==> config.mk <==
export PLATFORM = asap7
export DESIGN_NAME = alu_op_dispatcher
export DESIGN_NICKNAME = d
export VERILOG_FILES = /design/src/rtl/alu_op_dispatcher.sv
export SDC_FILE = /design/constraint.sdc
export NUM_CORES = 1
export LEC_CHECK = 0
export BUFFER_PORTS_ARGS = -buffer_cell BUFx4_ASAP7_75t_R
export CAP_MARGIN = 20
export CORE_MARGIN = 1
export CORE_UTILIZATION = 50
export CORNER = BC
export DETAILED_ROUTE_END_ITERATION = 10
export PLACE_DENSITY_LB_ADDON = 0.3
export SLEW_MARGIN = 0
export SYNTH_ARGS = -nofsm -noshare
export SYNTH_HDL_FRONTEND = slang
export SYNTH_SLANG_ARGS = --single-unit
==> constraint.sdc <==
# times in ps, capacitances in fF
create_clock -name Clk -period 470 [get_ports Clk]
set_clock_uncertainty 5 [all_clocks]
set_input_delay 94 -clock Clk [delete_from_list [all_inputs] [get_ports Clk]]
set_output_delay 94 -clock Clk [all_outputs]
set_load 0.5 [all_outputs]
==> src/rtl/alu_op_dispatcher.sv <==
// Op FIFO in front of a SimpleALU: issues one op at a time over the ALU's
// Ready busy/done protocol and holds each result in a single output register.
module alu_op_dispatcher #(
    parameter int INPUT_BIT_WIDTH = 8,
    parameter int INSTR_BIT_WIDTH = 5,
    parameter int FLAGS_COUNT     = 1,
    parameter int FIFO_DEPTH_LOG2 = 2,
    parameter int BUSY_TIMEOUT    = 15,
    parameter logic [INSTR_BIT_WIDTH-1:0] CODE_INSTR_NOP = {INSTR_BIT_WIDTH{1'b0}}
) (
    input  logic                       Clk,
    input  logic                       Reset,
    input  logic                       OpValid,
    output logic                       OpReady,
    input  logic [INSTR_BIT_WIDTH-1:0] OpInstr,
    input  logic [INPUT_BIT_WIDTH-1:0] OpA,
    input  logic [INPUT_BIT_WIDTH-1:0] OpB,
    output logic [INSTR_BIT_WIDTH-1:0] AluInstruction,
    output logic [INPUT_BIT_WIDTH-1:0] AluInputA,
    output logic [INPUT_BIT_WIDTH-1:0] AluInputB,
    input  logic [INPUT_BIT_WIDTH-1:0] AluResultA,
    input  logic [INPUT_BIT_WIDTH-1:0] AluResultB,
    input  logic [FLAGS_COUNT-1:0]     AluFlags,
    input  logic                       AluReady,
    output logic                       ResValid,
    input  logic                       ResReady,
    output logic [INPUT_BIT_WIDTH-1:0] ResA,
    output logic [INPUT_BIT_WIDTH-1:0] ResB,
    output logic [FLAGS_COUNT-1:0]     ResFlags,
    output logic                       ResTimeout,
    output logic [FIFO_DEPTH_LOG2:0]   Pending
);

    localparam int DEPTH = 1 << FIFO_DEPTH_LOG2;
    localparam int CW    = FIFO_DEPTH_LOG2 + 1;
    localparam int TW    = $clog2(BUSY_TIMEOUT + 1);

    typedef enum logic [1:0] {S_IDLE, S_ISSUE, S_BUSY, S_CAPTURE} state_t;

    logic [INSTR_BIT_WIDTH-1:0] r_q_instr [DEPTH];
    logic [INPUT_BIT_WIDTH-1:0] r_q_a     [DEPTH];
    logic [INPUT_BIT_WIDTH-1:0] r_q_b     [DEPTH];
    logic [FIFO_DEPTH_LOG2-1:0] r_wr_ptr, r_rd_ptr;
    logic [CW-1:0]              r_count;

    state_t                     r_state, w_state_nx;
    logic [INSTR_BIT_WIDTH-1:0] r_instr, w_instr_nx;
    logic [INPUT_BIT_WIDTH-1:0] r_a, w_a_nx, r_b, w_b_nx;
    logic [TW-1:0]              r_tcnt, w_tcnt_nx, w_tcnt_inc;
    logic                       r_tflag, w_tflag_nx;
    logic                       r_res_valid, w_res_valid_nx;
    logic [INPUT_BIT_WIDTH-1:0] r_res_a, w_res_a_nx, r_res_b, w_res_b_nx;
    logic [FLAGS_COUNT-1:0]     r_res_flags, w_res_flags_nx;
    logic                       r_res_to, w_res_to_nx;
    logic                       w_push, w_pop;

    // Occupancy-based ready: a full FIFO refuses a push even on a popping edge.
    assign OpReady = (r_count < CW'(DEPTH));
    assign w_push  = OpValid && OpReady;
    assign Pending = r_count;

    always_ff @(posedge Clk) begin
        if (w_push) begin
            r_q_instr[r_wr_ptr] <= OpInstr;
            r_q_a[r_wr_ptr]     <= OpA;
            r_q_b[r_wr_ptr]     <= OpB;
        end
    end

    always_ff @(posedge Clk or posedge Reset) begin
        if (Reset) begin
            r_wr_ptr <= '0;
            r_rd_ptr <= '0;
            r_count  <= '0;
        end else begin
            if (w_push) r_wr_ptr <= r_wr_ptr + FIFO_DEPTH_LOG2'(1);
            if (w_pop)  r_rd_ptr <= r_rd_ptr + FIFO_DEPTH_LOG2'(1);
            case ({w_push, w_pop})
                2'b10:   r_count <= r_count + CW'(1);
                2'b01:   r_count <= r_count - CW'(1);
                default: r_count <= r_count;
            endcase
        end
    end

    assign w_tcnt_inc = r_tcnt + TW'(1);

    always_comb begin
        w_state_nx      = r_state;
        w_instr_nx      = r_instr;
        w_a_nx          = r_a;
        w_b_nx          = r_b;
        w_tcnt_nx       = r_tcnt;
        w_tflag_nx      = r_tflag;
        w_res_valid_nx  = r_res_valid && !ResReady;
        w_res_a_nx      = r_res_a;
        w_res_b_nx      = r_res_b;
        w_res_flags_nx  = r_res_flags;
        w_res_to_nx     = r_res_to;
        w_pop           = 1'b0;
        case (r_state)
            S_IDLE: begin
                w_instr_nx = CODE_INSTR_NOP;
                if ((r_count != '0) && AluReady && !r_res_valid) begin
                    w_pop      = 1'b1;
                    w_instr_nx = r_q_instr[r_rd_ptr];
                    w_a_nx     = r_q_a[r_rd_ptr];
                    w_b_nx     = r_q_b[r_rd_ptr];
                    w_tcnt_nx  = '0;
                    w_tflag_nx = 1'b0;
                    w_state_nx = S_ISSUE;
                end
            end
            S_ISSUE: begin
                if (!AluReady) begin
                    w_state_nx = S_BUSY;
                end else begin
                    w_tcnt_nx = w_tcnt_inc;
                    if (w_tcnt_inc == TW'(BUSY_TIMEOUT)) begin
                        w_tflag_nx = 1'b1;
                        w_state_nx = S_CAPTURE;
                    end
                end
            end
            S_BUSY: begin
                if (AluReady) w_state_nx = S_CAPTURE;
            end
            S_CAPTURE: begin
                w_res_valid_nx = 1'b1;
                w_res_a_nx     = AluResultA;
                w_res_b_nx     = AluResultB;
                w_res_flags_nx = AluFlags;
                w_res_to_nx    = r_tflag;
                w_instr_nx     = CODE_INSTR_NOP;
                w_state_nx     = S_IDLE;
            end
            default: w_state_nx = S_IDLE;
        endcase
    end

    always_ff @(posedge Clk or posedge Reset) begin
        if (Reset) begin
            r_state     <= S_IDLE;
            r_instr     <= CODE_INSTR_NOP;
            r_a         <= '0;
            r_b         <= '0;
            r_tcnt      <= '0;
            r_tflag     <= 1'b0;
            r_res_valid <= 1'b0;
            r_res_a     <= '0;
            r_res_b     <= '0;
            r_res_flags <= '0;
            r_res_to    <= 1'b0;
        end else begin
            r_state     <= w_state_nx;
            r_instr     <= w_instr_nx;
            r_a         <= w_a_nx;
            r_b         <= w_b_nx;
            r_tcnt      <= w_tcnt_nx;
            r_tflag     <= w_tflag_nx;
            r_res_valid <= w_res_valid_nx;
            r_res_a     <= w_res_a_nx;
            r_res_b     <= w_res_b_nx;
            r_res_flags <= w_res_flags_nx;
            r_res_to    <= w_res_to_nx;
        end
    end

    assign AluInstruction = r_instr;
    assign AluInputA      = r_a;
    assign AluInputB      = r_b;
    assign ResValid       = r_res_valid;
    assign ResA           = r_res_a;
    assign ResB           = r_res_b;
    assign ResFlags       = r_res_flags;
    assign ResTimeout     = r_res_to;

endmodule

### Word-level counts from Yosys, hierarchy flattened

Memory sizes are Yosys's and may differ from the RTL's. A register that Yosys moved wholly into a read port is not among the register bits.
Index checks and enable logic that the tools add are counted.

* flip-flop bits (word level): 38
* memories kept: 3
* bits of input ports: 43
* RAM bits: 84
* word-level logic and storage cells: 67
* output and inout port bits: 44

* $add $sub $neg: 5
* muxes and demuxes: 20
* order comparisons: 1
* reductions and logical operators: 15
* equal/unequal tests: 11

Memories
* r_q_a: depth 4, bits a word 8, rd ports 1, clocked after memory_dff 1, wr ports 1, line 41 `logic [INPUT_BIT_WIDTH-1:0] r_q_a [DEPTH];`
* r_q_b: depth 4, bits a word 8, rd ports 1, clocked after memory_dff 1, wr ports 1, line 42 `logic [INPUT_BIT_WIDTH-1:0] r_q_b [DEPTH];`
* r_q_instr: depth 4, bits a word 5, rd ports 1, clocked after memory_dff 0, wr ports 1, line 40 `logic [INSTR_BIT_WIDTH-1:0] r_q_instr [DEPTH];`

Operators with widths (number)
* $pmux W5 S2: 1
* $mux W1: 8
* $mux W2: 4
* $mux W4: 2
* $ne A2 B2 Y1 const B: 4
* $pmux W2 S4: 1
* $pmux W4 S2: 1
* $eq A2 B2 Y1 const B: 3
* $pmux W3 S2: 1
* $reduce_and A3 Y1: 2
* $reduce_bool A2 Y1: 3
* $mux W5: 1
* $add A2 B1 Y2 const B: 2
* $add A4 B1 Y4 const B: 1
* $eq A2 B1 Y1 const B: 2
* $eq A4 B4 Y1 const B: 1
* $logic_and A1 B1 Y1: 4
* $reduce_and A4 Y1: 1
* $add A3 B1 Y3 const B: 1
* $lt A3 B3 Y1 const B: 1
* $ne A3 B3 Y1 const B: 1
* $reduce_bool A3 Y1: 1
* $sub A3 B1 Y3 const B: 1
* $logic_not A1 Y1: 2
* 3 further kinds: 3

### Logic depth before layout (Yosys ltp)

Gate-level depths: netlist (run 1).

* word-level depth: 7
* depth in mapped cells: 7
* gate-level depth less buffers: 4

### Least setup slack after synthesis (run 1)

No wires, ideal clock.

* kind: input port to flip-flop
* start point: in AluReady
* end point: reg r_a[0], in the netlist AluInputA[0], read port of r_q_a
* library setup time: 14.6 ps
* required time: 450.4 ps
* path slack: 259.7 ps
* cell stages on the path: 5
* arrival time: 190.6 ps
* path through: AND4x2 BUFx6f AND2x4 BUFx12f OA21x2

* word-level cells in the longest chain between the ends: 3

RTL lines
* start, declared: line 24 `input logic AluReady,`
* $logic_and A1 B1 Y1 (2 in a row): line 104 `if ((r_count != '0) && AluReady && !r_res_valid) begin`
* $reduce_and A2 Y1 (no line)
* end, declared: line 48 `logic [INPUT_BIT_WIDTH-1:0] r_a, w_a_nx, r_b, w_b_nx;`

No other way between the ends.
A chain may end at the register's enable or synchronous reset.

### Final worst setup path (run 1)

* start point: reg r_rd_ptr[0]
* end point: reg r_instr[4], in the netlist AluInstruction[4]

* word-level cells in the longest chain between the ends: 3

RTL lines
* start, declared: line 43 `logic [FIFO_DEPTH_LOG2-1:0] r_wr_ptr, r_rd_ptr;`
* start signal, assigned: line 77 `if (w_pop) r_rd_ptr <= r_rd_ptr + FIFO_DEPTH_LOG2'(1);`
* $mem_v2 Z4 W5
* $mux W5: line 104
* $pmux W5 S2: line 101 `case (r_state)`
* end signal, assigned: line 156 `r_instr <= w_instr_nx;`
* end, declared: line 47 `logic [INSTR_BIT_WIDTH-1:0] r_instr, w_instr_nx;`

No other way between the ends.

==> qor.csv, run 1 <==
metric;value;unit
status;completed;
path_cells;INVx1 > OA211x2 > AO21x1 > AO32x1;
drive_gt1_share;32.36;%
ys.flop_type;DFFHQNx1;
hold_class;register to register;
detail_route.wl_per_cell;1.786;um
p_leak;60.11;nW
grt_max_degree;86;
tns;0;ps
critical-path-max-stage-delay;91;ps
cts_setup_buffers;0;
cp-end-kind;register;
synth_area_leaders;DFFHQNx1 (27%), DFFASRHQNx1 (23%), NAND2x1 (9.7%), OA21x2 (9.0%), AO21x1 (5.4%);
wl_m3;742;um
cts_buffers;17;
vias;5863;
drv_cap;0;
pwr-share-seq;40.8;%
routed_wl;1588;um
p_total;2.355;mW
drtPass1Iterations;3;
synth_common_cells;NAND2x1 (100), INVx1 (97), DFFHQNx1 (84), OA21x2 (80), AO21x1 (56);
grt_pass1_wl;2642;um
htree_num_levels;4;
grtUsageTotal;8.371;%
area_delta_synth_final;17.09;%
drt-m2-wl;684;um
port_buffers;86;
place_worst_setup_slack;171.0;ps
io_pins;87;
globalplace.congestion;0.5390;
fin_crit;276.0;ps
die_width;15.45;um
cpMaxStageDelayCell;DFFASRHQNx1;
cp-start-kind;register;
cts_resized;0;
fin_area;105.9;um^2
crit_arrival;326;ps
path_clk_slew;12;ps
via_per_inst;6.595;
synth_cells;657;
worst-setup-path-type;register to register;
synth_area;90.41;um^2
crit_path_max_fanout;23;
synth.largest_area_cell;DFFHQNx1;
tightest_slew;202.5;ps
clock_path_buffers;2;
power_density;22240;nW/um^2
max_freq;3623;MHz
clock_latency;61;ps
synthArstFlopShare;39.13;%
yosysMostFrequentCell;NAND2x1;
synth_top_area_share;27.09;%
comb_power_share;39.8;%
finalSetupViolCount;0;
placed_cells_incl_taps;858;
final_net_count;822;
dieArea;238.6;um^2
hold_viol_final;0;
chipHeight;15.45;um
place_area;100.7;um^2
coreArea;177.2;um^2
switching_share;30.83;%
dp.final_hpwl;1038;um
setup_slack;194.0;ps
syn_area_per_cell;0.1376;um^2
pwr-share-clk;19.4;%
worst_ep_required_time;520;ps
grt-ovfl-total;0;
fin_crit_sh;58.73;%
netSwitchingPower;0.7260;mW
max_slew_margin;36.73;%
hold_buffers;0;
cts_sinks;138;
drt_iter0_drc;180;
cts_tree;done;
ant_nets;0;
grt_pass1_vias;5593;
start_util;51.03;%
drv_slew;0;
ir_drop;5.512;mV
rows;49;
stdcell_count;889;
drc;0;
ys_seq_elements;138;
cts_root_buf;BUFx4;
crit_buf_inv;1;
rsz0062_at_grt;false;
diodes;0;
crit_family;compound AO/OA/AOI/OAI gates;
yosys_warnings;1;
netlist-cell-type-count;29;
top_layer;M5;
seq_area_frac_synth;49.73;%
p_int;1.629;mW
m4_length;123;um
==> per-layer routing <==
layer  track usage (%)  vias up
M3               15.84      269
M6                   0        0
M4               2.527       44
M1                   -     2300
M7                   0        -
M5               2.592        0
M2               20.14     3250
==> layout by cell type, fill, tap and decap left out, types with 2 or more instances in the layout <==
| master | n |
|---|---|
| OR2x2 | 3 |
| NAND2x1 | 100 |
| DFFHQNx1 | 84 |
| OR4x1 | 2 |
| OA21x2 | 80 |
| OR3x1 | 24 |
| INVx4 | 4 |
| TIEHIx1 | 54 |
| OAI21x1 | 4 |
| AO32x1 | 5 |
| NAND2x2 | 3 |
| BUFx4 | 87 |
| INVx1 | 97 |
| AO21x1 | 56 |
| NOR2x1 | 47 |
| INVx3 | 4 |
| BUFx4f | 2 |
| BUFx10 | 16 |
| OA211x2 | 37 |
| BUFx3 | 5 |
| AND4x1 | 2 |
| DFFASRHQNx1 | 54 |
| AND3x1 | 2 |
| XNOR2x2 | 5 |
| OAI22x1 | 3 |
==> state kept, by name (all words and copies together), names as in the netlist, 3 cells and up <==
signal          flops
AluInputA           8
r_tcnt              4
r_q_a              32
ResB                8
AluInstruction      5
AluInputB           8
r_q_b              32
Pending             3
ResA                8
r_q_instr          20
==> cells by family (layout without fill, tap and decap cells) <==
logic type | count (synthesis) | count (layout) | share of synthesized area (%)
xor gates and xnor gates | 7 | 7 | 1.258
DFF | 138 | 138 | 49.73
and+or+nand+nor | 187 | 187 | 18.67
AOI/OAI and AO/OA | 185 | 185 | 20.87
buffers and inverters | 139 | 220 | 9.418
other | 1 | 54 | 0.04838
==> path summary, 6_finish.rpt <==
path / startpoint / to / slack (ps) / cells past startpoint
max: r_rd_ptr[0] / AluInstruction[4] / 194 / 4
min: r_tflag / r_tflag / 34 / 1
max reg2reg: r_rd_ptr[0] / AluInstruction[4] / 194 / 4
min reg2reg: r_tflag / r_tflag / 34 / 1
max in group asynchronous: Reset / AluInputB[0] / 357 / 3
min in group asynchronous: Reset / ResA[5] / 72 / 3
==> stage by stage <==
step / hold slack, ps / utilization [%]
finish: 34.05 / 59.75
global placement: 33.75 / 56.82
detailed placement: 33.60 / 56.82
CTS: 33.90 / 59.75
global route: 34.33 / 59.75
floorplan: 32.17 / -
==> power groups by stage <==
stage               clock, mW  combinational, mW  sequential, mW
CTS                     0.462              0.940           0.961
detailed placement          0              0.936           0.973
finish                  0.456              0.938           0.960
global placement            0              0.922           0.969
global route            0.475              0.984           0.973
floorplan                   0              0.810           0.943
==> worst register-to-register path, stage by stage (launching register included) <==
cell	delay, ps
DFFASRHQNx1	91
INVx1	75
OA211x2	59
AO21x1	17
AO32x1	23
==> layout make-up <==
class	count	area, um^2
clock buffers	22	4.447
fillers	898	71.31
repair buffers	92	9.360
flip-flops and latches	138	44.96
tie cells	54	2.362
multi-input cells	379	36.89
clock inverters	9	0.7436
inverters	97	4.243
well taps	98	2.858
No activity file was read; power rests on OpenSTA's default activity.
==> run 2, diff against run 1 <==
- ABC_AREA: default -> 1
- clock period: 470 -> 231 ps (I/O delays scaled with it)
==> run 2 against run 1 <==
Critical path depth shrank 2. Sequential cell count is the same. Clock power grew 120%. Worst hold slack lost 31 ps. Synthesized cell count grew 4.0%. Via count grew 2.8%.
==> qor.csv, run 2 <==
metric;value;unit
status;completed;
finalSetupViolCount;0;
htree_num_levels;4;
synthSimpleGateAreaFrac;19.34;%
cts_tree;done;
netlist-cell-type-count;35;
ir_drop;14.27;mV
yosysMostFrequentCell;AO21x1;
diodes;0;
synth.largest_area_cell;DFFHQNx1;
dp.final_hpwl;1164;um
reg2reg_from;Pending[2];
synth_compound_gate_area_share;22.78;%
rows;50;
ys.flop_type;DFFHQNx1;
m4_length;109;um
synth_area;92.74;um^2
coreArea;183.0;um^2
setup_slack;17.99;ps
layout_common_cells;AO21x1 (106), NOR2x1 (88), BUFx4 (87);
synth_xor_area_share;1.053;%
max_slew_margin;65.91;%
crit_arrival;162;ps
r2r_slack;28;ps
cp-end-kind;output pin;
routed_wl;1642;um
port_buffers;86;
grt-ovfl-total;0;
rsz0062_at_grt;false;
ant_nets;0;
grt_pass1_wl;2745;um
drt-m2-wl;681;um
cp-start-kind;register;
synth_top_area_share;26.41;%
power_density;44680;nW/um^2
drv_cap;0;
globalplace.congestion;0.5411;
wl_m3;802;um
worstReg2RegEnd;r_q_b[0][7];
place_worst_setup_slack;27.92;ps
clock_latency;61;ps
fin_crit_sh;92.21;%
drive_gt1_share;32.91;%
m2_usage;20.11;%
seq_area_frac_synth;48.48;%
cts_sinks;138;
grtUsageTotal;8.597;%
cp-startpoint;Pending[0];
path_clk_slew;11;ps
crit_path_max_fanout;5;
via_per_inst;6.242;
drt_iter0_drc;121;
drtPass1Iterations;4;
hold_buffers;23;
final_net_count;896;
drc;0;
tightest_slew;109.1;ps
stdcell_count;966;
vias;6030;
synth_adder_area_share;0;%
ys_seq_elements;138;
worst_ep_required_time;180;ps
start_util;50.69;%
grt_max_degree;53;
drv_slew;0;
reg2reg_depth;3;
detail_route.wl_per_cell;1.700;um
chipHeight;15.62;um
clock_path_buffers;2;
cts_resized;0;
dieArea;244.0;um^2
io_pins;87;
layout_commonest_cell;AO21x1;
p_leak;62.51;nW
worst-setup-path-type;register to output pin;
synth_common_cells;AO21x1 (106), NOR2x1 (88), INVx1 (86), DFFHQNx1 (84), OA21x2 (71);
synth_area_leaders;DFFHQNx1 (26%), DFFASRHQNx1 (22%), AO21x1 (10%), NOR2x1 (8.3%), OA21x2 (7.8%);
synth_cells;683;
yosys_warnings;1;
hold_viol_final;0;
nFillCells;883;
cp-endpoint;Pending[0];
grt_pass1_vias;5783;
multi_input_area;40.04;um^2
max_freq;4695;MHz
die_width;15.62;um
busiest_layer;M2;
cts_root_buf;BUFx4;
use_m4;2.286;%
synthArstFlopShare;39.13;%
regArea;44.96;um^2
area_delta_synth_final;22.14;%
syn_area_per_cell;0.1358;um^2
fin_crit;213.0;ps
hold_class;primary input to register;
tns;0;ps
synth_comb_area_leader;compound AO/OA/AOI/OAI gates;
top_regs;r_q_a: 32 flops, r_q_b: 32 flops, r_q_instr: 20 flops;
cts_setup_buffers;0;
cts_buffers;17;
placed_cells_incl_taps;899;
gr-usage-m3;16.99;%
run 2: cell types whose count changed after synthesis, moves of 10 or more:
cell     previous run  this run
INVx1              97        86
AO21x2              0        13
NOR2x1             47        88
OR3x1              24         0
NAND2x1           100        68
AO21x1             56       106
OA211x2            37         1
AND3x1              2        12
run 2: worst max-delay path: stages (launching register included):
cell	delay (ps)
DFFASRHQNx1	59
INVx1	20
BUFx4	22
run 2: cell type report:
type	instances	share of cell area [%]
clock buffers	29	4.801
clock inverters	3	0.2059
inverters	91	3.591
multi-input cells	414	35.35
flip-flops and latches	138	39.70
well taps	100	2.574
tie cells	54	2.085
repair buffers	137	11.70
run 2: how the worst min path moves through the flow:
stage	startpoint	to	slack, ps	depth (start not counted)
final	OpB[3]	r_q_b[3][3]	3	2
after global routing	OpA[0]	r_q_a[3][0]	0.009	2
after CTS	OpInstr[3]	r_q_instr[1][3]	0.6	2
after detailed placement	AluInstruction[3]	AluInstruction[3]	34	1
after global placement	AluInputB[3]	AluInputB[3]	33	1
after floorplan	AluInputB[3]	AluInputB[3]	32	1
run 2: report_power, final:
| group | internal (mW) | switching (mW) |
|---|---|---|
| clock | 0.647 | 0.345 |
| sequential | 1.58 | 0.313 |
| combinational | 1.20 | 0.977 |
run 2: kinds of logic after synthesis:
kind of cell | Yosys count
AOI/OAI and AO/OA | 216
and+or+nand+nor | 192
DFF | 138
buffers and inverters | 130
xor gates and xnor gates | 6
other | 1
run 2: metrics by stage:
| step | hold slack [ps] | power, mW | utilization, % | area (um^2) |
|---|---|---|---|---|
| finish | 2.945 | 5.062 | 61.90 | 113.3 |
| global route | 0.009111 | 5.227 | 61.90 | 113.3 |
| CTS | 0.6256 | 5.074 | 61.43 | 112.4 |
| detailed placement | 34.27 | 4.077 | 57.41 | 105.0 |
| global placement | 33.10 | 4.039 | 57.41 | 105.0 |
| floorplan | 31.87 | 3.671 | - | 95.06 |
run 2: per-layer routing:
| metal | part of all wire (%) | vias to the layer above |
|---|---|---|
| M7 | 0 | - |
| M6 | 0 | 0 |
| M5 | 3.0 | 0 |
| M4 | 6.6 | 50 |
| M3 | 49 | 283 |
| M2 | 41 | 3239 |
| M1 | - | 2458 |
